The PDK used here is ASAP7 with modified .lib files: the timing, capacitance and power values were changed, while the .lef, .gds and wire RC files are unchanged. All results below are for the modified .lib, and differ from what the original PDK gives.

## src/rtl/mem_access_unit_pkg.sv

```systemverilog
// ============================================================================
// Module  : mips_mem_pkg
// Purpose : Shared encodings and legality check for the data-memory access unit
// Revision: 1.0 - initial release
// ============================================================================
`default_nettype none

package mips_mem_pkg;

  typedef enum logic [1:0] {
    SZ_WORD = 2'b00,
    SZ_HALF = 2'b01,
    SZ_BYTE = 2'b10,
    SZ_BAD  = 2'b11
  } size_e;

  typedef enum logic [1:0] {
    ST_IDLE = 2'd0,
    ST_WAIT = 2'd1,
    ST_DONE = 2'd2
  } state_e;

  localparam logic [3:0] BE_ALL = 4'b1111;

  // Exactly one strobe, a defined size and natural alignment.
  function automatic logic access_legal(input logic re, input logic we,
                                        input size_e sz, input logic [1:0] addr_lo);
    logic ok;
    ok = re ^ we;
    case (sz)
      SZ_WORD: ok = ok && (addr_lo == 2'b00);
      SZ_HALF: ok = ok && !addr_lo[0];
      SZ_BYTE: ok = ok;
      default: ok = 1'b0;
    endcase
    return ok;
  endfunction

endpackage

`default_nettype wire

```

## src/rtl/mem_access_unit_if.sv

```systemverilog
// ============================================================================
// Module  : mem_access_unit_if
// Purpose : Word-wide request/acknowledge data-memory bus
// Revision: 1.0 - initial release
// ============================================================================
`default_nettype none

interface mem_access_unit_if #(
  parameter int ADDR_W = 32
);
  logic              mem_req;
  logic              mem_we;
  logic [ADDR_W-1:0] mem_addr;
  logic [3:0]        mem_be;
  logic [31:0]       mem_wdata;
  logic              mem_ack;
  logic [31:0]       mem_rdata;

  modport master (
    output mem_req, mem_we, mem_addr, mem_be, mem_wdata,
    input  mem_ack, mem_rdata
  );

  modport slave (
    input  mem_req, mem_we, mem_addr, mem_be, mem_wdata,
    output mem_ack, mem_rdata
  );
endinterface

`default_nettype wire

```

## src/rtl/mem_access_unit_lane_steer.sv

```systemverilog
// ============================================================================
// Module  : mem_lane_steer
// Purpose : Store lane replication / byte enables and load extraction / extension
// Revision: 1.0 - initial release
// ============================================================================
`default_nettype none

module mem_lane_steer
  import mips_mem_pkg::*;
(
  input  size_e       st_size,
  input  logic [1:0]  st_addr_lo,
  input  logic [31:0] st_wdata,
  output logic [3:0]  st_be,
  output logic [31:0] st_wdata_rep,
  input  size_e       ld_size,
  input  logic [1:0]  ld_addr_lo,
  input  logic        ld_unsigned,
  input  logic [31:0] ld_rdata,
  output logic [31:0] ld_data
);

  always_comb begin
    st_be        = 4'b0000;
    st_wdata_rep = st_wdata;
    case (st_size)
      SZ_WORD: st_be = BE_ALL;
      SZ_HALF: begin
        st_be        = st_addr_lo[1] ? 4'b1100 : 4'b0011;
        st_wdata_rep = {2{st_wdata[15:0]}};
      end
      SZ_BYTE: begin
        st_be        = 4'b0001 << st_addr_lo;
        st_wdata_rep = {4{st_wdata[7:0]}};
      end
      default: st_be = 4'b0000;
    endcase
  end

  logic [7:0]  ld_byte;
  logic [15:0] ld_half;

  always_comb begin
    ld_byte = ld_rdata[8*ld_addr_lo +: 8];
    ld_half = ld_rdata[16*ld_addr_lo[1] +: 16];
    ld_data = ld_rdata;
    case (ld_size)
      SZ_HALF: ld_data = {{16{ld_half[15] & ~ld_unsigned}}, ld_half};
      SZ_BYTE: ld_data = {{24{ld_byte[7] & ~ld_unsigned}}, ld_byte};
      default: ld_data = ld_rdata;
    endcase
  end

endmodule

`default_nettype wire

```

## src/rtl/mem_access_unit.sv

```systemverilog
// ============================================================================
// Module  : mem_access_unit
// Purpose : Load/store sequencer driving one req/ack transaction per access
// Revision: 1.0 - initial release
// ============================================================================
`default_nettype none

module mem_access_unit
  import mips_mem_pkg::*;
#(
  parameter int ADDR_W = 32
) (
  input  logic              clk,
  input  logic              rst_n,
  input  logic              re_in,
  input  logic              we_in,
  input  logic [1:0]        size_in,
  input  logic              unsigned_in,
  input  logic [ADDR_W-1:0] addr_in,
  input  logic [31:0]       wdata_in,
  output logic              stall,
  output logic [31:0]       rdata_out,
  output logic              rdata_valid,
  output logic              misalign_err,
  mem_access_unit_if.master bus
);

  state_e            state_q, state_d;
  logic              is_load_q, is_load_d;
  size_e             size_q, size_d;
  logic              unsigned_q, unsigned_d;
  logic [1:0]        addr_lo_q, addr_lo_d;
  logic              mem_req_q, mem_req_d;
  logic              mem_we_q, mem_we_d;
  logic [ADDR_W-1:0] mem_addr_q, mem_addr_d;
  logic [3:0]        mem_be_q, mem_be_d;
  logic [31:0]       mem_wdata_q, mem_wdata_d;
  logic [31:0]       rdata_q, rdata_d;
  logic              rdata_valid_q, rdata_valid_d;
  logic              misalign_q, misalign_d;
  logic              stall_c;

  size_e       size_in_e;
  logic        req_present;
  logic        req_legal;
  logic [3:0]  st_be;
  logic [31:0] st_wdata_rep;
  logic [31:0] ld_data;

  assign size_in_e   = size_e'(size_in);
  assign req_present = re_in | we_in;
  assign req_legal   = access_legal(re_in, we_in, size_in_e, addr_in[1:0]);

  mem_lane_steer u_steer (
    .st_size      (size_in_e),
    .st_addr_lo   (addr_in[1:0]),
    .st_wdata     (wdata_in),
    .st_be        (st_be),
    .st_wdata_rep (st_wdata_rep),
    .ld_size      (size_q),
    .ld_addr_lo   (addr_lo_q),
    .ld_unsigned  (unsigned_q),
    .ld_rdata     (bus.mem_rdata),
    .ld_data      (ld_data)
  );

  always_comb begin
    state_d       = state_q;
    is_load_d     = is_load_q;
    size_d        = size_q;
    unsigned_d    = unsigned_q;
    addr_lo_d     = addr_lo_q;
    mem_req_d     = mem_req_q;
    mem_we_d      = mem_we_q;
    mem_addr_d    = mem_addr_q;
    mem_be_d      = mem_be_q;
    mem_wdata_d   = mem_wdata_q;
    rdata_d       = rdata_q;
    rdata_valid_d = 1'b0;
    misalign_d    = 1'b0;
    stall_c       = 1'b0;
    case (state_q)
      ST_IDLE: begin
        if (req_present && req_legal) begin
          state_d     = ST_WAIT;
          stall_c     = 1'b1;
          is_load_d   = re_in;
          size_d      = size_in_e;
          unsigned_d  = unsigned_in;
          addr_lo_d   = addr_in[1:0];
          mem_req_d   = 1'b1;
          mem_we_d    = we_in;
          mem_addr_d  = {addr_in[ADDR_W-1:2], 2'b00};
          mem_be_d    = st_be;
          mem_wdata_d = we_in ? st_wdata_rep : 32'h0;
        end else if (req_present) begin
          misalign_d = 1'b1;
        end
      end
      ST_WAIT: begin
        stall_c = 1'b1;
        if (bus.mem_ack) begin
          state_d   = ST_DONE;
          mem_req_d = 1'b0;
          if (is_load_q) begin
            rdata_d       = ld_data;
            rdata_valid_d = 1'b1;
          end
        end
      end
      // Strobes seen here still belong to the completing instruction.
      ST_DONE: state_d = ST_IDLE;
      default: state_d = ST_IDLE;
    endcase
  end

  always_ff @(posedge clk or negedge rst_n) begin
    if (!rst_n) begin
      state_q       <= ST_IDLE;
      is_load_q     <= 1'b0;
      size_q        <= SZ_WORD;
      unsigned_q    <= 1'b0;
      addr_lo_q     <= 2'b00;
      mem_req_q     <= 1'b0;
      mem_we_q      <= 1'b0;
      mem_addr_q    <= '0;
      mem_be_q      <= 4'b0000;
      mem_wdata_q   <= 32'h0;
      rdata_q       <= 32'h0;
      rdata_valid_q <= 1'b0;
      misalign_q    <= 1'b0;
    end else begin
      state_q       <= state_d;
      is_load_q     <= is_load_d;
      size_q        <= size_d;
      unsigned_q    <= unsigned_d;
      addr_lo_q     <= addr_lo_d;
      mem_req_q     <= mem_req_d;
      mem_we_q      <= mem_we_d;
      mem_addr_q    <= mem_addr_d;
      mem_be_q      <= mem_be_d;
      mem_wdata_q   <= mem_wdata_d;
      rdata_q       <= rdata_d;
      rdata_valid_q <= rdata_valid_d;
      misalign_q    <= misalign_d;
    end
  end

  assign stall         = stall_c & rst_n;
  assign rdata_out     = rdata_q;
  assign rdata_valid   = rdata_valid_q;
  assign misalign_err  = misalign_q;
  assign bus.mem_req   = mem_req_q;
  assign bus.mem_we    = mem_we_q;
  assign bus.mem_addr  = mem_addr_q;
  assign bus.mem_be    = mem_be_q;
  assign bus.mem_wdata = mem_wdata_q;

endmodule

`default_nettype wire

```

## src/flat_wrapper.sv

```systemverilog
// flat-port wrapper written by rule: the top's interface ports become plain ports
module mem_access_unit_flat import mips_mem_pkg::*;
#(
  parameter int ADDR_W = 32
)
  (clk, rst_n, re_in, we_in, size_in, unsigned_in, addr_in, wdata_in, stall, rdata_out, rdata_valid, misalign_err, bus_mem_req, bus_mem_we, bus_mem_addr, bus_mem_be, bus_mem_wdata, bus_mem_ack, bus_mem_rdata);
  mem_access_unit_if #(.ADDR_W(ADDR_W)) bus_i ();
  input  logic clk;
  input  logic rst_n;
  input  logic re_in;
  input  logic we_in;
  input  logic [1:0] size_in;
  input  logic unsigned_in;
  input  logic [ADDR_W-1:0] addr_in;
  input  logic [31:0] wdata_in;
  output logic stall;
  output logic [31:0] rdata_out;
  output logic rdata_valid;
  output logic misalign_err;
  output wire logic [$bits(bus_i.mem_req)-1:0] bus_mem_req;
  output wire logic [$bits(bus_i.mem_we)-1:0] bus_mem_we;
  output wire logic [$bits(bus_i.mem_addr)-1:0] bus_mem_addr;
  output wire logic [$bits(bus_i.mem_be)-1:0] bus_mem_be;
  output wire logic [$bits(bus_i.mem_wdata)-1:0] bus_mem_wdata;
  input wire logic [$bits(bus_i.mem_ack)-1:0] bus_mem_ack;
  input wire logic [$bits(bus_i.mem_rdata)-1:0] bus_mem_rdata;
  assign bus_mem_req = bus_i.mem_req;
  assign bus_mem_we = bus_i.mem_we;
  assign bus_mem_addr = bus_i.mem_addr;
  assign bus_mem_be = bus_i.mem_be;
  assign bus_mem_wdata = bus_i.mem_wdata;
  assign bus_i.mem_ack = bus_mem_ack;
  assign bus_i.mem_rdata = bus_mem_rdata;
  mem_access_unit #(.ADDR_W(ADDR_W)) u_core (.clk(clk), .rst_n(rst_n), .re_in(re_in), .we_in(we_in), .size_in(size_in), .unsigned_in(unsigned_in), .addr_in(addr_in), .wdata_in(wdata_in), .stall(stall), .rdata_out(rdata_out), .rdata_valid(rdata_valid), .misalign_err(misalign_err), .bus(bus_i));
endmodule
```

## config.mk

```make
export PLATFORM = asap7
export DESIGN_NAME = mem_access_unit_flat
export DESIGN_NICKNAME = d
export VERILOG_FILES = /design/src/rtl/mem_access_unit_pkg.sv /design/src/rtl/mem_access_unit_if.sv /design/src/rtl/mem_access_unit_lane_steer.sv /design/src/rtl/mem_access_unit.sv /design/src/flat_wrapper.sv
export SDC_FILE = /design/constraint.sdc
export NUM_CORES = 1
export LEC_CHECK = 0
export ABC_AREA = 0
export BC_NLDM_LIB_FILES = /design/modified/asap7sc7p5t_AO_RVT_FF_nldm_211120.lib /design/modified/asap7sc7p5t_INVBUF_RVT_FF_nldm_220122.lib /design/modified/asap7sc7p5t_OA_RVT_FF_nldm_211120.lib /design/modified/asap7sc7p5t_SIMPLE_RVT_FF_nldm_211120.lib /design/modified/asap7sc7p5t_SEQ_RVT_FF_nldm_220123.lib
export BUFFER_PORTS_ARGS = -buffer_cell BUFx2_ASAP7_75t_R
export CORE_AREA = 1 1 10.6 20.3
export CORNER = BC
export DETAILED_ROUTE_END_ITERATION = 8
export DIE_AREA = 0 0 11.6 21.3
export PLACE_DENSITY = 0.78
export SYNTH_ARGS = -nofsm -noshare
export SYNTH_HDL_FRONTEND = slang
export SYNTH_SLANG_ARGS = --single-unit
```

## constraint.sdc

```tcl
# times in ps, capacitances in fF
create_clock -name clk -period 130 [get_ports clk]
set_clock_uncertainty 15 [all_clocks]
set_input_delay 0 -clock clk [delete_from_list [all_inputs] [get_ports clk]]
set_output_delay 0 -clock clk [all_outputs]
set_load 2 [all_outputs]
```

## asap7_excerpts/config.mk

```make
# From asap7/config.mk (excerpt)
# A value set with ?= is a default, which the design's own settings replace.
export DONT_USE_CELLS          = *x1p*_ASAP7* *xp*_ASAP7*
export DONT_USE_CELLS          += SDF* ICG*
export IO_PLACER_H             ?= M4
export IO_PLACER_V             ?= M5
export MIN_ROUTING_LAYER       ?= M2
export MIN_CLK_ROUTING_LAYER   ?= M4
export MAX_ROUTING_LAYER       ?= M7
```

## asap7_excerpts/tech.lef

```lef
# From asap7/lef/asap7_tech_1x_201209.lef (excerpt)
LAYER M1
  TYPE ROUTING ;
  DIRECTION VERTICAL ;
  PITCH 0.036 ;
  WIDTH 0.018 ;
END M1
LAYER M2
  TYPE ROUTING ;
  DIRECTION HORIZONTAL ;
  WIDTH 0.018 ;
  PITCH 0.045 0.036 ;
END M2
LAYER M3
  TYPE ROUTING ;
  DIRECTION VERTICAL ;
  PITCH 0.036 ;
  WIDTH 0.018 ;
END M3
LAYER M4
  TYPE ROUTING ;
  DIRECTION HORIZONTAL ;
  PITCH 0.048 ;
  WIDTH 0.024 ;
END M4
LAYER M5
  TYPE ROUTING ;
  DIRECTION VERTICAL ;
  PITCH 0.048 ;
  WIDTH 0.024 ;
END M5
LAYER M6
  TYPE ROUTING ;
  DIRECTION HORIZONTAL ;
  PITCH 0.064 ;
  WIDTH 0.032 ;
END M6
LAYER M7
  TYPE ROUTING ;
  DIRECTION VERTICAL ;
  PITCH 0.064 ;
  WIDTH 0.032 ;
  TYPE ROUTING ;
  DIRECTION VERTICAL ;
END M7
# From asap7/lef/asap7sc7p5t_28_R_1x_220121a.lef (excerpt)
SITE asap7sc7p5t
  CLASS CORE ;
  SIZE 0.054 BY 0.270 ;
END asap7sc7p5t
```

## asap7_excerpts/setRC.tcl

```tcl
# From asap7/setRC.tcl (excerpt)
# kohm/um and fF/um, for estimates until the routed wires are extracted.
set_layer_rc -layer M2 -resistance 4.62311E-02 -capacitance 1.84542E-01
set_layer_rc -layer M3 -resistance 3.63251E-02 -capacitance 1.53955E-01
set_layer_rc -layer M4 -resistance 2.03083E-02 -capacitance 1.89434E-01
set_layer_rc -layer M5 -resistance 1.93005E-02 -capacitance 1.71593E-01
set_layer_rc -layer M6 -resistance 1.18619E-02 -capacitance 1.76146E-01
set_layer_rc -layer M7 -resistance 1.25311E-02 -capacitance 1.47030E-01
set_wire_rc -signal -resistance 3.23151E-02 -capacitance 1.73323E-01
set_wire_rc -clock -resistance 5.13971E-02 -capacitance 1.44549E-01
```

## asap7_excerpts/modified/cells.lib

```liberty
/* modified .lib (not the original values) */
/* Excerpt of the modified library that the flow read. It holds, for a selection of cell families,
   the type with the most instances after synthesis (run 1). Some cells of the worst setup path
   after layout (run 1) are included. Some of that path's arcs have their delay table, with only the
   index points near the path's slews and loads. Where several tables fit an arc's edges, the
   slowest sets its delay; tables that set no delay on this path are left out. Further tables are
   examples, with their first few index points only. Units and nominal conditions, the same in each
   file, are given once. Other cells, attributes and tables are omitted. */
/* /design/modified/asap7sc7p5t_AO_RVT_FF_nldm_211120.lib (modified) */
library (asap7sc7p5t_AO_RVT_FF_nldm_211120) {
  delay_model : table_lookup;
  capacitive_load_unit (1,ff);
  leakage_power_unit : "1pW";
  time_unit : "1ps";
  voltage_unit : "1V";
  nom_voltage : 0.77;
  lu_table_template (delay_template_7x7_x1) {
    variable_1 : input_net_transition;
    variable_2 : total_output_net_capacitance;
  }
  power_lut_template (power_template_7x7_x1) {
    variable_1 : input_transition_time;
    variable_2 : total_output_net_capacitance;
  }
  cell (AO21x1_ASAP7_75t_R) {
    area : 0.08748;
    leakage_power () {
      value : 146.807;
    }
    pin (Y) {
      direction : output;
      function : "(A1 * A2) + (B)";
      max_capacitance : 46.08;
      timing () {
        related_pin : "A1";
        timing_sense : positive_unate;
        timing_type : combinational;
        cell_rise (delay_template_7x7_x1) {
          index_1 ("5, 10, 20");
          index_2 ("0.72, 1.44, 2.88");
          values ( \
            "7.13719, 8.45385, 10.8122", \
            "7.64539, 8.96419, 11.3194", \
            "8.48679, 9.82972, 12.21" \
          );
        }
      }
      internal_power () {
        related_pin : "B";
        when : "(!A1 * !A2)";
        rise_power (power_template_7x7_x1) {
          index_1 ("5, 10, 20");
          index_2 ("0.72, 1.44, 2.88");
          values ( \
            "0.204283, 0.213894, 0.222228", \
            "0.194474, 0.202383, 0.211009", \
            "0.188731, 0.1959, 0.20501" \
          );
        }
      }
    }
    pin (A1) {
      direction : input;
      capacitance : 0.632408;
      rise_capacitance : 0.632408;
      fall_capacitance : 0.623829;
    }
    pin (A2) {
      direction : input;
      capacitance : 0.646856;
      rise_capacitance : 0.646856;
      fall_capacitance : 0.646681;
    }
    pin (B) {
      direction : input;
      capacitance : 0.647152;
      rise_capacitance : 0.639354;
      fall_capacitance : 0.647152;
    }
  }
}
/* /design/modified/asap7sc7p5t_INVBUF_RVT_FF_nldm_220122.lib (modified) */
library (asap7sc7p5t_INVBUF_RVT_FF_nldm_211120) {
  lu_table_template (delay_template_7x7_x1) {
    variable_1 : input_net_transition;
    variable_2 : total_output_net_capacitance;
  }
  cell (BUFx2_ASAP7_75t_R) {
    area : 0.0729;
    leakage_power () {
      value : 152.213;
    }
    pin (Y) {
      direction : output;
      function : "A";
      max_capacitance : 92.16;
    }
    pin (A) {
      direction : input;
      capacitance : 0.657828;
      rise_capacitance : 0.657828;
      fall_capacitance : 0.657445;
    }
  }
  cell (BUFx6f_ASAP7_75t_R) {
    area : 0.1458;
    pin (Y) {
      direction : output;
      function : "A";
      max_capacitance : 184.32;
      timing () {
        related_pin : "A";
        timing_sense : positive_unate;
        timing_type : combinational;
        cell_rise (delay_template_7x7_x1) {
          index_1 ("5, 10, 20");
          index_2 ("11.52, 23.04, 46.08");
          values ( \
            "8.85685, 11.8782, 17.736", \
            "9.72009, 12.7402, 18.5782", \
            "11.1578, 14.1962, 20.0462" \
          );
        }
      }
    }
    pin (A) {
      direction : input;
      capacitance : 1.5198;
      rise_capacitance : 1.5198;
      fall_capacitance : 1.51577;
    }
  }
  cell (INVx1_ASAP7_75t_R) {
    area : 0.04374;
    leakage_power () {
      value : 47.6197;
    }
    pin (Y) {
      direction : output;
      function : "!A";
      max_capacitance : 46.08;
      timing () {
        related_pin : "A";
        timing_sense : negative_unate;
        timing_type : combinational;
        cell_rise (delay_template_7x7_x1) {
          index_1 ("5, 10");
          index_2 ("0.72, 1.44, 2.88");
          values ( \
            "4.27289, 5.8976, 9.07904", \
            "5.48885, 7.2811, 10.4482" \
          );
        }
      }
    }
    pin (A) {
      direction : input;
      capacitance : 0.758925;
      rise_capacitance : 0.758883;
      fall_capacitance : 0.758925;
    }
  }
}
/* /design/modified/asap7sc7p5t_OA_RVT_FF_nldm_211120.lib (modified) */
library (asap7sc7p5t_OA_RVT_FF_nldm_211120) {
  lu_table_template (delay_template_7x7_x1) {
    variable_1 : input_net_transition;
    variable_2 : total_output_net_capacitance;
  }
  cell (OA21x2_ASAP7_75t_R) {
    area : 0.10206;
    leakage_power () {
      value : 156.279;
    }
    pin (Y) {
      direction : output;
      function : "(A1 * B) + (A2 * B)";
      max_capacitance : 92.16;
    }
    pin (A1) {
      direction : input;
      capacitance : 0.810048;
      rise_capacitance : 0.799257;
      fall_capacitance : 0.810048;
    }
    pin (A2) {
      direction : input;
      capacitance : 0.849522;
      rise_capacitance : 0.849522;
      fall_capacitance : 0.849432;
    }
    pin (B) {
      direction : input;
      capacitance : 0.833581;
      rise_capacitance : 0.833581;
      fall_capacitance : 0.82432;
    }
  }
  cell (OAI21x1_ASAP7_75t_R) {
    area : 0.11664;
    pin (Y) {
      direction : output;
      function : "(!A1 * !A2) + (!B)";
      max_capacitance : 46.08;
      timing () {
        related_pin : "B";
        timing_sense : negative_unate;
        timing_type : combinational;
        when : "(!A1 * A2)";
        cell_rise (delay_template_7x7_x1) {
          index_1 ("5, 10");
          index_2 ("2.88, 5.76, 11.52");
          values ( \
            "4.31663, 6.51835, 10.9132", \
            "5.26792, 7.49003, 11.8838" \
          );
        }
      }
    }
    pin (A1) {
      direction : input;
      capacitance : 1.62337;
      rise_capacitance : 1.62337;
      fall_capacitance : 1.60465;
    }
    pin (A2) {
      direction : input;
      capacitance : 1.41339;
      rise_capacitance : 1.41167;
      fall_capacitance : 1.41339;
    }
    pin (B) {
      direction : input;
      capacitance : 1.80635;
      rise_capacitance : 1.80553;
      fall_capacitance : 1.80635;
    }
  }
}
/* /design/modified/asap7sc7p5t_SIMPLE_RVT_FF_nldm_211120.lib (modified) */
library (asap7sc7p5t_SIMPLE_RVT_FF_nldm_250407) {
  lu_table_template (delay_template_7x7) {
    variable_1 : input_net_transition;
    variable_2 : total_output_net_capacitance;
  }
  power_lut_template (power_template_7x7) {
    variable_1 : input_transition_time;
    variable_2 : total_output_net_capacitance;
  }
  cell (AND2x2_ASAP7_75t_R) {
    area : 0.08748;
    cell_leakage_power : 158.104;
    leakage_power () {
      value : 158.104;
    }
    pin (Y) {
      direction : output;
      function : "(A * B)";
      max_capacitance : 92.16;
      internal_power () {
        related_pin : "B";
        rise_power (power_template_7x7) {
          index_1 ("5, 10, 20");
          index_2 ("1.44, 2.88, 5.76");
          values ( \
            "0.640996, 0.662401, 0.683004", \
            "0.631304, 0.650014, 0.672701", \
            "0.619106, 0.630679, 0.65498" \
          );
        }
      }
    }
    pin (A) {
      direction : input;
      capacitance : 0.599459;
      rise_capacitance : 0.599459;
      fall_capacitance : 0.58749;
    }
    pin (B) {
      direction : input;
      capacitance : 0.611632;
      rise_capacitance : 0.610707;
      fall_capacitance : 0.611632;
    }
  }
  cell (AND2x4_ASAP7_75t_R) {
    area : 0.1458;
    pin (Y) {
      direction : output;
      function : "(A * B)";
      max_capacitance : 184.32;
      timing () {
        related_pin : "B";
        timing_sense : positive_unate;
        timing_type : combinational;
        cell_fall (delay_template_7x7) {
          index_1 ("5, 10");
          index_2 ("2.88, 5.76, 11.52");
          values ( \
            "11.3982, 13.286, 16.5142", \
            "12.8002, 14.6849, 17.9184" \
          );
        }
      }
    }
    pin (A) {
      direction : input;
      capacitance : 1.19599;
      rise_capacitance : 1.19599;
      fall_capacitance : 1.17202;
    }
    pin (B) {
      direction : input;
      capacitance : 1.15254;
      rise_capacitance : 1.15049;
      fall_capacitance : 1.15254;
    }
  }
  cell (NAND2x1_ASAP7_75t_R) {
    area : 0.08748;
    cell_leakage_power : 140.204;
    leakage_power () {
      value : 140.204;
    }
    pin (Y) {
      direction : output;
      function : "(!A) + (!B)";
      max_capacitance : 46.08;
      timing () {
        related_pin : "A";
        timing_sense : negative_unate;
        timing_type : combinational;
        cell_rise (delay_template_7x7) {
          index_1 ("5, 10, 20");
          index_2 ("0.72, 1.44");
          values ( \
            "4.11012, 5.17132", \
            "4.97881, 6.04635", \
            "6.51598, 7.78618" \
          );
        }
      }
    }
    pin (A) {
      direction : input;
      capacitance : 1.38109;
      rise_capacitance : 1.38109;
      fall_capacitance : 1.338;
    }
    pin (B) {
      direction : input;
      capacitance : 1.3831;
      rise_capacitance : 1.38104;
      fall_capacitance : 1.3831;
    }
  }
  cell (NOR2x1_ASAP7_75t_R) {
    area : 0.08748;
    cell_leakage_power : 70.1855;
    leakage_power () {
      value : 70.1855;
    }
    pin (Y) {
      direction : output;
      function : "(!A * !B)";
      max_capacitance : 46.08;
      timing () {
        related_pin : "A";
        timing_sense : negative_unate;
        timing_type : combinational;
        cell_rise (delay_template_7x7) {
          index_1 ("5, 10");
          index_2 ("0.72, 1.44, 2.88");
          values ( \
            "6.0407, 7.72253, 11.012", \
            "7.12574, 8.86125, 12.1671" \
          );
        }
      }
    }
    pin (A) {
      direction : input;
      capacitance : 1.11123;
      rise_capacitance : 1.07381;
      fall_capacitance : 1.11123;
    }
    pin (B) {
      direction : input;
      capacitance : 1.12627;
      rise_capacitance : 1.12627;
      fall_capacitance : 1.12427;
    }
  }
  cell (OR2x2_ASAP7_75t_R) {
    area : 0.08748;
    cell_leakage_power : 169.81;
    leakage_power () {
      value : 169.81;
    }
    pin (Y) {
      direction : output;
      function : "(A) + (B)";
      max_capacitance : 92.16;
      timing () {
        related_pin : "B";
        timing_sense : positive_unate;
        timing_type : combinational;
        cell_rise (delay_template_7x7) {
          index_1 ("20, 40, 80");
          index_2 ("1.44, 2.88");
          values ( \
            "12.8299, 14.5168", \
            "15.6119, 17.3443", \
            "19.2745, 21.0889" \
          );
        }
      }
    }
    pin (A) {
      direction : input;
      capacitance : 0.746355;
      rise_capacitance : 0.729964;
      fall_capacitance : 0.746355;
    }
    pin (B) {
      direction : input;
      capacitance : 0.743655;
      rise_capacitance : 0.743655;
      fall_capacitance : 0.742912;
    }
  }
  cell (TIEHIx1_ASAP7_75t_R) {
    area : 0.04374;
    cell_leakage_power : 1.64321;
    leakage_power () {
      value : 1.64321;
    }
    pin (H) {
      direction : output;
      function : "1";
    }
  }
  cell (XNOR2x2_ASAP7_75t_R) {
    area : 0.16038;
    cell_leakage_power : 219.198;
    leakage_power () {
      value : 219.198;
    }
    pin (Y) {
      direction : output;
      function : "(A * B) + (!A * !B)";
      max_capacitance : 92.16;
      timing () {
        related_pin : "A";
        timing_sense : non_unate;
        timing_type : combinational;
        cell_rise (delay_template_7x7) {
          index_1 ("5, 10, 20");
          index_2 ("1.44, 2.88");
          values ( \
            "14.5147, 16.1019", \
            "15.3235, 16.9144", \
            "16.739, 18.328" \
          );
        }
      }
    }
    pin (A) {
      direction : input;
      capacitance : 1.39609;
      rise_capacitance : 1.38782;
      fall_capacitance : 1.39609;
    }
    pin (B) {
      direction : input;
      capacitance : 1.3085;
      rise_capacitance : 1.3085;
      fall_capacitance : 1.1845;
    }
  }
}
/* /design/modified/asap7sc7p5t_SEQ_RVT_FF_nldm_220123.lib (modified) */
library (asap7sc7p5t_SEQ_RVT_FF_nldm_220123) {
  lu_table_template (delay_template_7x7) {
    variable_1 : input_net_transition;
    variable_2 : total_output_net_capacitance;
  }
  power_lut_template (passive_power_template_7x1) {
    variable_1 : input_transition_time;
  }
  cell (DFFASRHQNx1_ASAP7_75t_R) {
    area : 0.37908;
    leakage_power () {
      value : 268.846;
    }
    pin (QN) {
      direction : output;
      function : "IQN";
      max_capacitance : 46.08;
      timing () {
        related_pin : "CLK";
        timing_sense : non_unate;
        timing_type : rising_edge;
        cell_fall (delay_template_7x7) {
          index_1 ("5, 10, 20");
          index_2 ("1.44, 2.88, 5.76, 11.52");
          values ( \
            "20.2203, 23.3783, 28.1949, 35.9629", \
            "20.9889, 24.1472, 28.9625, 36.73", \
            "22.3869, 25.5495, 30.365, 38.1313" \
          );
        }
      }
    }
    pin (CLK) {
      direction : input;
      capacitance : 0.598751;
      rise_capacitance : 0.598751;
      fall_capacitance : 0.59852;
      internal_power () {
        when : "(!D * !RESETN * !SETN * !QN)";
        rise_power (passive_power_template_7x1) {
          index_1 ("5, 10, 20");
          values ( \
            "0.511785, 0.50438, 0.497207" \
          );
        }
      }
    }
    pin (D) {
      direction : input;
      capacitance : 0.741881;
      rise_capacitance : 0.741881;
      fall_capacitance : 0.738408;
    }
    pin (RESETN) {
      direction : input;
      capacitance : 0.955462;
      rise_capacitance : 0.955462;
      fall_capacitance : 0.952361;
    }
    pin (SETN) {
      direction : input;
      capacitance : 1.38571;
      rise_capacitance : 1.38291;
      fall_capacitance : 1.38571;
    }
    ff (IQN,IQNN) {
      clear : "!SETN";
      clocked_on : "CLK";
      next_state : "!D";
      preset : "!RESETN";
    }
  }
}
```

# results with the modified .lib
== Word level (Yosys, flattened, before mapping) ==
Cells that the tools add are included.
Storage, ports and cells
  bits in latches: 0
  input port bits: 104
  ROM bits: 0
  output and inout bits: 105
  flip-flop bits (word level): 110
  memories kept: 0
  RAM bits: 0
Operators by class
  reductions and logical operators: 12
  shifts and indexed selects: 3
  eq/ne operators: 7
  $lt $le $gt $ge: 0
  bitwise gates (word level): 6
  $mul: 0
  muxes and demuxes: 20
  div/mod/pow operators: 0
  add/subtract/negate cells: 0
Operator list (number)
  32-bit case mux with 2 select lines: 2
  32-bit 2-to-1 mux: 1
  32-bit by 6-bit indexed part select with 16-bit output: 1
  32-bit by 6-bit indexed part select with 8-bit output: 1
  4-bit case mux with 3 select lines: 1
  1-bit 2-to-1 mux: 9
  2-bit by 1-bit equality test with 1-bit output, second input constant: 3
  2-bit zero test: 3
  3-bit AND reduction: 2
  2-bit equality test, second input constant: 2
  2-bit 2-to-1 mux: 2
  4-bit 2-to-1 mux: 1
  1-bit case mux with 2 select lines: 2
  2-bit case mux with 2 select lines: 1
  2-bit AND reduction: 2
  1-bit by 2-bit << shifter with 4-bit output, first input constant: 1
  1-bit AND: 3
  1-bit logical AND: 3
  1-bit case mux with 3 select lines: 1
  2-bit by 1-bit != test with 1-bit output, second input constant: 1
  2-bit != test, second input constant: 1
  2-bit nonzero test: 1
  1-bit zero test: 1
  1-bit NOT: 1
  2 further kinds: 2

== Depth between registers and ports, before layout ==
Gate-level depths: netlist (run 1).
  depth in word-level cells: 7
  gate-level depth with buffers: 7
  mapped depth without buffers: 5

== Cells and area by module ==
Synthesis (run 1) repeated with hierarchy kept, for this count alone.
Second synthesis, totals
  cell total of the unflattened synthesis: 704
  area, all modules: 100.238 µm²
Modules (own cells, without submodules)
  mem_access_unit: cells an instance 493, times used 1, area each 79.126 µm², sequential area each 41.699 µm²
  mem_lane_steer: cells an instance 211, times used 1, area each 21.112 µm², sequential area each 0.000 µm²

== Worst setup path before layout (run 1) ==
Ideal clock, no wire load.
  path kind: register to register
  start point: reg u_core.size_q[1]
  end point: reg u_core.rdata_q[16] (netlist: u_core.rdata_out[16])
  cell stages (with the launch flop): 7
  library setup time: 7.4 ps
  clock period less this slack: 125.7 ps
  setup slack: 4.3 ps
  arrival: 103.3 ps
  cells stage by stage: DFFASRHQNx1 -> INVx3 -> AND3x4 -> AND3x4 -> NOR3x2 -> BUFx6f -> AOI22x1
Between the ends
  cells in the longest elaborated chain, start to end: 2
  elaborated cells between the ends (all ways): 3
  classes of those cells: eq/ne (2); mux (1)
Ends and longest elaborated chain
  start: declaration: RTL line mem_access_unit.sv:30  | size_e size_q, size_d;
  start signal: assignment: RTL line mem_access_unit.sv:135  | size_q <= size_d;
  2-bit equality test or 2-bit by 1-bit equality test with 1-bit output (tied branches): RTL line mem_access_unit_lane_steer.sv:47  | case (ld_size)
  32-bit case mux with 2 select lines *: RTL line mem_access_unit_lane_steer.sv:47
  end signal: assignment: RTL line mem_access_unit.sv:143  | rdata_q <= rdata_d;
  end: declaration: RTL line mem_access_unit.sv:38  | logic [31:0] rdata_q, rdata_d;
Every way passes the cells marked *; elsewhere a longest branch is shown, timed or not.
A chain may end at the register's enable or synchronous reset.

== Final worst setup path (run 1) ==
  start point: reg u_core.state_q[0]
  end point: reg u_core.mem_addr_q[18] (netlist: u_core.bus.mem_addr[18])
Between the ends
  cells in the longest elaborated chain, start to end: 2
Ends and longest elaborated chain
  start: declaration: RTL line mem_access_unit.sv:28  | state_e state_q, state_d;
  start signal: assignment: RTL line mem_access_unit.sv:133  | state_q <= state_d;
  2-bit zero test: RTL line mem_access_unit.sv:82  | case (state_q)
  2-bit AND reduction (no source line)
  end signal: assignment: RTL line mem_access_unit.sv:140  | mem_addr_q <= mem_addr_d;
  end: declaration: RTL line mem_access_unit.sv:35  | logic [ADDR_W-1:0] mem_addr_q, mem_addr_d;
No other way between the ends.

== The excerpt's cells in the synthesized netlist (run 1) ==
Cells by type
  INVx1: number 113, area of all instances 4.943 µm²
  DFFASRHQNx1: number 110, area of all instances 41.699 µm²
  AO21x1: number 102, area of all instances 8.923 µm²
  AND2x2: number 85, area of all instances 7.436 µm²
  BUFx2: number 37, area of all instances 2.697 µm²
  NAND2x1: number 27, area of all instances 2.362 µm²
  OA21x2: number 15, area of all instances 1.531 µm²
  NOR2x1: number 4, area of all instances 0.350 µm²
  OR2x2: number 4, area of all instances 0.350 µm²
  XNOR2x2: number 2, area of all instances 0.321 µm²
  OAI21x1: number 2, area of all instances 0.233 µm²
  BUFx6f: number 1, area of all instances 0.146 µm²
  TIEHIx1: number 1, area of all instances 0.044 µm²
  other types (16): number 116, area of all instances 15.105 µm²
  total: number 619, area of all instances 86.139 µm²

== Slew, load and delay along the final worst setup path (run 1) ==
Loads are pin plus wire capacitance. Wire resistance can move a delay away from a plain table lookup.
Launch
  path kind: register to register
  clock arrival at the launching flip-flop: 29.9 ps
Arcs
  DFFASRHQNx1: arc CLK -> QN, edges rise -> fall, input wire delay 0.0 ps, input transition 18.2 ps, load 3.49 fF, cell delay 26.2 ps
  OA211x2: arc B -> Y, edges fall -> fall, input wire delay 0.2 ps, input transition 15.4 ps, load 2.22 fF, cell delay 17.3 ps
  AND2x4: arc B -> Y, edges fall -> fall, input wire delay 0.1 ps, input transition 7.6 ps, load 3.26 fF, cell delay 12.2 ps
  OAI21x1: arc B -> Y, edges fall -> rise, input wire delay 0.4 ps, input transition 6.8 ps, load 4.57 fF, cell delay 5.7 ps
  BUFx6f: arc A -> Y, edges rise -> rise, input wire delay 0.6 ps, input transition 19.0 ps, load 33.36 fF, cell delay 11.2 ps
  OR2x2: arc B -> Y, edges rise -> rise, input wire delay 10.6 ps, input transition 39.1 ps, load 1.14 fF, cell delay 15.1 ps
  OA21x2: arc B -> Y, edges rise -> rise, input wire delay 0.1 ps, input transition 5.7 ps, load 1.30 fF, cell delay 9.1 ps
At the end point
  arrival: 138.9 ps
  data required time: 137.3 ps
  setup slack: -1.7 ps

# results with the modified .lib
==> results of run 1 <==
## state kept, by name (all words and copies together), names as in the netlist
name                  count
u_core.rdata_out         32
u_core.bus.mem_req        1
u_core.bus.mem_wdata     32
u_core.addr_lo_q          2
u_core.is_load_q          1
u_core.bus.mem_we         1
u_core.state_q            2
u_core.bus.mem_be         4
u_core.size_q             2
u_core.unsigned_q         1
u_core.bus.mem_addr      30
u_core.misalign_err       1
u_core.rdata_valid        1
## cell type report
type | count | area, sq um | area share [%]
tie | 112 | 4.90 | 3.32
sequential | 110 | 41.7 | 28.3
inverter | 115 | 5.07 | 3.44
clock buffer | 13 | 1.90 | 1.29
timing repair buffer | 716 | 53.2 | 36.1
tap | 142 | 4.14 | 2.81
multi-input combinational | 351 | 36.3 | 24.6
clock inverter | 3 | 0.248 | 0.168
## critical path: cells and delay by family, from the launching register on
kind                   cells  cell delay (ps)
AOI/OAI and AO/OA          3               32
and+or+nand+nor            2               27
DFF                        1               26
buffers and inverters      1               11
## cell families after synthesis
logic type	after synthesis	share of synthesized area, %
AOI/OAI and AO/OA	204	26.2
buffers and inverters	156	9.50
and+or+nand+nor	144	15.3
other	2	0.102
xor gates and xnor gates	3	0.559
DFF	110	48.4
## per-layer routing
layer / vias up / global-route usage, % / wire, microns / share of wire, %
M7: - / 0 / 0 / 0
M2: 5091 / 24.6 / 863 / 26
M5: 6 / 4.81 / 220 / 6.7
M1: 3507 / - / - / -
M3: 1186 / 24.8 / 1740 / 53
M6: 2 / 0 / 0 / 0
M4: 215 / 3.76 / 475 / 14
## worst paths after layout
path                                       endpoint
setup reg to reg            u_core.bus.mem_addr[18]
min in group asynchronous       u_core.rdata_out[1]
setup / recovery            u_core.bus.mem_addr[18]
max in group asynchronous   u_core.bus.mem_addr[12]
hold reg to reg                u_core.rdata_out[25]
hold / removal             u_core.bus.mem_wdata[26]
## power breakdown
part           internal [W]  switching [W]  leakage (nW)
clock network      0.000621       0.000486          3.13
logic               0.00242        0.00163           105
registers           0.00277       0.000315          17.8
## metrics by stage
| step | TNS (ps) | power (W) | utilization, % | instances | area [sq um] |
|---|---|---|---|---|---|
| final | -2.31 | 0.00824 | 80.5 | 1562 | 147 |
| after global routing | -3.59 | 0.00838 | 80.5 | 1562 | 147 |
| after CTS | 0 | 0.00780 | 69.8 | 1298 | 128 |
| after detailed placement | 0 | 0.00639 | 60.0 | 1064 | 110 |
| after global placement | 0 | 0.00636 | 60.0 | 1064 | 110 |
| after floorplan | 0 | 0.00529 | - | 729 | 91.0 |
## repair_timing
action | CTS | global route
endpoints found under the setup margin | 0 | 20
hold endpoints to repair | 219 | 105
setup buffers | 0 | 3
hold buffers | 218 | 261
gates resized for setup | 0 | 4
## cells in the mapped netlist
| cell | instances | area, sq um |
|---|---|---|
| TIEHIx1 | 1 | 0.0437 |
| XNOR2x2 | 2 | 0.321 |
| AO221x1 | 3 | 0.437 |
| DFFASRHQNx1 | 110 | 41.7 |
| BUFx3 | 3 | 0.262 |
| XOR2x2 | 1 | 0.160 |
| AO22x1 | 33 | 4.33 |
| AOI22x1 | 31 | 4.52 |
| AND2x2 | 85 | 7.44 |
| INVx3 | 1 | 0.0729 |
| NOR3x2 | 1 | 0.292 |
| AND3x4 | 3 | 0.612 |
| BUFx6f | 1 | 0.146 |
| TIELOx1 | 1 | 0.0437 |
| AOI21x1 | 4 | 0.467 |
| AND3x1 | 18 | 1.57 |
| AO21x1 | 102 | 8.92 |
| NOR2x1 | 4 | 0.350 |
| OA211x2 | 6 | 0.700 |
| AO222x2 | 7 | 1.22 |
| BUFx2 | 37 | 2.70 |
| OAI21x1 | 2 | 0.233 |
| INVx2 | 1 | 0.0583 |
| OA21x2 | 15 | 1.53 |
| AOI211x1 | 1 | 0.175 |
| INVx1 | 113 | 4.94 |
| OR3x1 | 2 | 0.175 |
| OR2x2 | 4 | 0.350 |
| NAND2x1 | 27 | 2.36 |
==> impl_metrics.json, run 1 <==
{
  "cts_tree": "built",
  "worst-path-max-fanout": 42,
  "pre_cts_slack_ps": 6.88,
  "min_period_ps": 132,
  "worst_ep_required_time_ps": 137,
  "maxCapViolCount": 0,
  "port_buffers": 206,
  "final-max-slew-violation-count": 0,
  "relSlewSlack_pct": 81.1,
  "fin_crit_sh_pct": 101,
  "critPathLaunch": "u_core.state_q[0]",
  "first_pass_iters": 4,
  "grt_pass1_vias": 7699,
  "final_cell_mix": "BUFx2 (686), INVx1 (113), DFFASRHQNx1 (110), TIEHIx1 (110), AO21x1 (102)",
  "yosys_register_bits": 110,
  "rows": 71,
  "clkTransAtPathRegs_ps": 18,
  "die_h_microns": 21.3,
  "hold_slack_ps": -12.5,
  "hpwl_mm": 1.61,
  "vias": 10007,
  "syn_avg_cell_area_sq_um": 0.139,
  "ys_types": 29,
  "min_path_cells": 5,
  "totalWireLength_mm": 3.31,
  "cpMaxStageDelayCell": "DFFASRHQNx1",
  "netlist_instances": 619,
  "vdd_ir_drop_max_mv": 25.3,
  "placeableCoreArea_sq_um": 183,
  "drt_iter0_markers": 229,
  "power_per_cell_area_nw_per_um2": 55900,
  "min-delay-start": "wdata_in[26]",
  "yosys_warnings": 1,
  "critical_path_arrival_ps": 139,
  "clock_latency_ps": 30,
  "critPathKind": "reg -> reg",
  "hp-class": "in -> reg",
  "cts_num_sinks": 110,
  "htree_levels": 3,
  "drc": 0,
  "routedWlPerCell_microns": 2.12,
  "cts_root_buf": "BUFx4",
  "cts_made_buffers": 9,
  "viasPerCell": 6.41,
  "power_leakage_nw": 125,
  "routabilityCongestion": 0.572,
  "worst_path_largest_cell_delay_ps": 26,
  "fin_ws_ps": -1.67,
  "grt.total_usage_pct": 11.8,
  "start_kind": "flip-flop",
  "max_freq_mhz": 7590,
  "grt_max_degree": 45,
  "final_common_cell": "BUFx2",
  "area_delta_synth_final_pct": 71.2,
  "die-area_sq_um": 247,
  "violations": "negative hold slack, negative setup slack",
  "synth.cell_area_sq_um": 86.1,
  "status": "finished, violations left",
  "start_util_pct": 47.0,
  "synth-seq-area-share_pct": 48.4,
  "rrSetupSlack_ps": -2,
  "grt_pass1_wl_mm": 3.78,
  "antenna_cells": 0,
  "worstPathCellList": "OA211x2, AND2x4, OAI21x1, BUFx6f, OR2x2, OA21x2",
  "ant_nets": 0,
  "r2r-start": "u_core.state_q[0]",
  "hold_viol": 20,
  "drive_gt1_share_pct": 60.4,
  "overflow": 0,
  "end_kind": "flip-flop",
  "dieWidth_microns": 11.6,
  "nFillCells": 654,
  "io_pins": 209,
  "reg2reg_depth": 6,
  "fin_nets": 1519,
  "setup_viol": 2,
  "cts_buffer_depth": 2,
  "tightest_slew_ps": 60.5
}
Note: power is estimated with default switching activity, not from simulation.
==> inputs of run 2 (changes only) <==
CTS_CLUSTER_SIZE = 20   (was not set)
SKIP_CTS_REPAIR_TIMING = 1   (was not set)
# results with the modified .lib
==> impl_metrics.json, run 2 (same netlist as run 1, synthesis figures left out) <==
{
  "wl_m2_microns": 727,
  "hold_slack_ps": -23.1,
  "grt_max_degree": 45,
  "hpwl_mm": 1.61,
  "rsz0062_at_grt": "false",
  "power_per_cell_area_nw_per_um2": 60600,
  "worst-path-max-fanout": 16,
  "status": "finished, violations left",
  "top_layer": "M5",
  "fin_nets": 1258,
  "tightest_slew_ps": 62.6,
  "final_common_cell": "BUFx2",
  "routabilityCongestion": 0.572,
  "final.setup.tns_ps": 0,
  "cts_root_buf": "BUFx4",
  "violations": "negative hold slack",
  "clkTransAtPathRegs_ps": 17,
  "antenna_cells": 0,
  "grt.total_usage_pct": 9.81,
  "relSlewSlack_pct": 80.4,
  "critical_path_arrival_ps": 133,
  "placeableCoreArea_sq_um": 183,
  "fin_crit_sh_pct": 97.8,
  "start_kind": "flip-flop",
  "min_period_ps": 127,
  "hp-class": "in -> reg",
  "drt_iter0_markers": 223,
  "end_kind": "flip-flop",
  "worst_ep_required_time_ps": 135,
  "htree_levels": 3,
  "vias": 8068,
  "routedWlPerCell_microns": 1.85,
  "die-area_sq_um": 247,
  "first_pass_iters": 4,
  "vdd_ir_drop_max_mv": 22.5,
  "die_h_microns": 21.3,
  "wl_m4_microns": 329,
  "cts_made_buffers": 9,
  "cts_buffer_depth": 2,
  "ant_nets": 0,
  "route.m3.wl_mm": 1.20,
  "drc": 0,
  "setup_viol": 0,
  "totalWireLength_mm": 2.40,
  "viasPerCell": 6.20,
  "power_leakage_nw": 105,
  "utilization_pct": 70.0,
  "port_buffers": 206,
  "grt_pass1_wl_mm": 3.16,
  "rows": 71,
  "io_pins": 209,
  "cts_num_sinks": 110,
  "hold_viol": 105,
  "dieWidth_microns": 11.6,
  "drive_gt1_share_pct": 51.5,
  "start_util_pct": 47.0,
  "max_freq_mhz": 7860,
  "overflow": 0,
  "maxCapViolCount": 0,
  "area_delta_synth_final_pct": 48.9,
  "nFillCells": 825,
  "final_cell_mix": "BUFx2 (427), INVx1 (113), DFFASRHQNx1 (110), TIEHIx1 (110), AO21x1 (102)",
  "power_w": 0.00777,
  "final-max-slew-violation-count": 0,
  "cts_tree": "built",
  "grt_pass1_vias": 6400,
  "critPathKind": "reg -> reg",
  "clock_latency_ps": 30
}
## run 2: layout make-up
cell class	instances	area [sq um]	share of cell area, %
well taps	142	4.14	3.23
clock buffers	13	1.90	1.48
flip-flops and latches	110	41.7	32.5
inverters	115	5.07	3.96
tie cells	112	4.90	3.82
multi-input cells	351	36.3	28.3
clock inverters	3	0.248	0.193
repair buffers	455	34.0	26.5
## run 2: final timing paths
path | start | end | slack [ps] | cells past startpoint
max | u_core.state_q[0] | u_core.rdata_out[7] | 3 | 6
min | bus_mem_rdata[1] | u_core.rdata_out[1] | -23 | 3
max reg2reg | u_core.state_q[0] | u_core.rdata_out[7] | 3 | 6
min reg2reg | u_core.rdata_out[20] | u_core.rdata_out[20] | 5 | 1
max in group asynchronous | rst_n | u_core.bus.mem_addr[12] | 72 | 7
min in group asynchronous | rst_n | u_core.rdata_out[1] | 2 | 7
## run 2: power breakdown
group / internal [W] / switching [W]
registers: 0.00277 / 0.000297
clock network: 0.000621 / 0.000476
logic: 0.00215 / 0.00146
total: 0.00553 / 0.00224
## run 2: through the flow
stage	std cells	worst slack (ps)	cell area, sq um
2_1_floorplan	729	4.33	91.0
3_3_place_gp	1064	8.48	110
3_5_place_dp	1064	6.88	110
4_1_cts	1080	4.29	112
5_1_grt	1301	0.0630	128
6_report	1301	2.80	128
## run 2: routing by layer
layer  vias up  track usage (%)
M7           -                0
M6           0                0
M5           0             3.94
M4         148             3.73
M3         727             19.7
M2        4208             21.0
M1        2985                -
## run 2: critical path: stages, from the launching register on
cell	delay, ps
DFFASRHQNx1	26
BUFx3	8
OR3x1	18
OR2x6	17
BUFx6f	10
NAND2x1	6
OA21x2	9
==> inputs of run 3 (changes only) <==
CORE_AREA = 1 1 10.3 19.7   (was 1 1 10.6 20.3)
DIE_AREA = 0 0 11.3 20.7   (was 0 0 11.6 21.3)
PLACE_DENSITY = 0.79   (was 0.78)
clock period = 160 ps   (was 130 ps; I/O delays follow)
# results with the modified .lib
==> impl_metrics.json, run 3 (same netlist as run 1, synthesis figures left out) <==
{
  "status": "finished, violations left",
  "violations": "negative hold slack",
  "rsz0062_at_grt": "false",
  "dieWidth_microns": 11.3,
  "first_pass_iters": 4,
  "overflow": 0,
  "relSlewSlack_pct": 74.2,
  "min_path_cells": 3,
  "ant_nets": 0,
  "rrSetupSlack_ps": 14,
  "final.setup.tns_ps": 0,
  "power_leakage_nw": 103,
  "rows": 68,
  "cts_root_buf": "BUFx4",
  "clkTransAtPathRegs_ps": 17,
  "route.m3.wl_mm": 1.44,
  "start_kind": "flip-flop",
  "htree_levels": 3,
  "grt_pass1_wl_mm": 3.28,
  "pre_cts_slack_ps": 26.1,
  "reg2reg_depth": 6,
  "grt.total_usage_pct": 11.3,
  "drive_gt1_share_pct": 51.3,
  "hold_viol": 103,
  "placeableCoreArea_sq_um": 170,
  "worst-path-max-fanout": 15,
  "nFillCells": 795,
  "end_kind": "flip-flop",
  "min_period_ps": 146,
  "final_common_cell": "BUFx2",
  "r2r-start": "u_core.state_q[1]",
  "min_to": "u_core.bus.mem_wdata[12]",
  "drt_iter0_markers": 182,
  "cts_num_sinks": 110,
  "drc": 0,
  "hold_slack_ps": -27.3,
  "die-area_sq_um": 234,
  "routabilityCongestion": 0.591,
  "wl_m4_microns": 248,
  "worst_ep_required_time_ps": 171,
  "io_pins": 209,
  "area_delta_synth_final_pct": 47.6,
  "critical_path_arrival_ps": 157,
  "die_h_microns": 20.7,
  "cts_tree": "built",
  "routedWlPerCell_microns": 1.95,
  "min-delay-start": "wdata_in[12]",
  "viasPerCell": 6.24,
  "fin_nets": 1253,
  "max_freq_mhz": 6830,
  "reg2reg_to": "u_core.rdata_out[12]",
  "critPathKind": "reg -> reg",
  "vias": 8046,
  "placedCellCount": 1058,
  "stdcell_count": 1290,
  "port_buffers": 206,
  "cts_made_buffers": 9,
  "antenna_cells": 0,
  "final-max-slew-violation-count": 0,
  "power_per_cell_area_nw_per_um2": 50800,
  "grt_max_degree": 46,
  "vdd_ir_drop_max_mv": 16.0,
  "fin_crit_sh_pct": 91.5,
  "clock_latency_ps": 30,
  "hpwl_mm": 1.75,
  "tightest_slew_ps": 82.6,
  "grt_pass1_vias": 6559,
  "start_util_pct": 50.8,
  "cts_buffer_depth": 2,
  "final_cell_mix": "BUFx2 (422), INVx1 (113), DFFASRHQNx1 (110), TIEHIx1 (110), AO21x1 (102)",
  "setup_viol": 0,
  "maxCapViolCount": 0,
  "fin_ws_ps": 13.7,
  "totalWireLength_mm": 2.52,
  "wl_m2_microns": 685,
  "hp-class": "in -> reg"
}
[run 3: cell count changes in the layout (fill, tap and decap cells not counted)]
cell / previous run / this run
BUFx3: 21 / 25
BUFx24: 1 / 0
BUFx2: 427 / 422
OR2x2: 3 / 4
BUFx6f: 7 / 3
BUFx12: 2 / 1
OR2x6: 1 / 0
INVx6: 0 / 1
CKINVDCx5p33: 0 / 1
[run 3: critical path: stages, from the launching register on]
cell and delay [ps]:
DFFASRHQNx1 23, INVx1 7, OR3x1 18, OR2x2 28, AOI21x1 27, AOI22x1 7, BUFx2 8
[run 3: where the power goes]
group	switching [W]	internal (W)	total, W
registers	0.000238	0.00225	0.00249
logic	0.00125	0.00197	0.00322
clock network	0.000418	0.000335	0.000753
[run 3: worst max-delay path by stage]
stage / start / end / slack (ps) / cells after the start
final: u_core.state_q[1] / u_core.rdata_out[12] / 14 / 6
after global routing: u_core.state_q[1] / u_core.rdata_out[9] / 11 / 6
after CTS: u_core.state_q[1] / u_core.rdata_out[12] / 24 / 5
after detailed placement: u_core.state_q[1] / u_core.rdata_out[12] / 26 / 5
after global placement: u_core.state_q[1] / u_core.rdata_out[10] / 27 / 5
after floorplan: u_core.size_q[1] / u_core.rdata_out[16] / 34 / 6
[run 3: final cells by class]
cell class	count	area (sq um)	share of cell area [%]
sequential	110	41.7	32.8
multi-input combinational	351	36.2	28.4
timing repair buffer	450	33.4	26.3
inverter	115	5.07	3.99
tie	112	4.90	3.85
tap	136	3.97	3.12
clock buffer	11	1.27	0.998
clock inverter	5	0.685	0.539
[run 3: stage by stage]
| stage | power, W | cell area, sq um | utilization [%] | hold slack (ps) |
|---|---|---|---|---|
| after floorplan | 0.00430 | 91.0 | - | -23.5 |
| after global placement | 0.00513 | 109 | 64.6 | -5.31 |
| after detailed placement | 0.00515 | 109 | 64.6 | -5.43 |
| after CTS | 0.00587 | 111 | 65.7 | -36.9 |
| after global routing | 0.00661 | 127 | 75.0 | -28.1 |
| final | 0.00646 | 127 | 75.0 | -27.3 |
[run 3: per-layer routing]
metal  global-route usage, %  vias to the layer above  part of all wire [%]
M1                         -                     2976                     -
M2                      20.2                     4294                    27
M3                      25.5                      631                    57
M4                      3.50                      145                   9.9
M5                      5.51                        0                   5.9
M6                         0                        0                     0
M7                         0                        -                     0
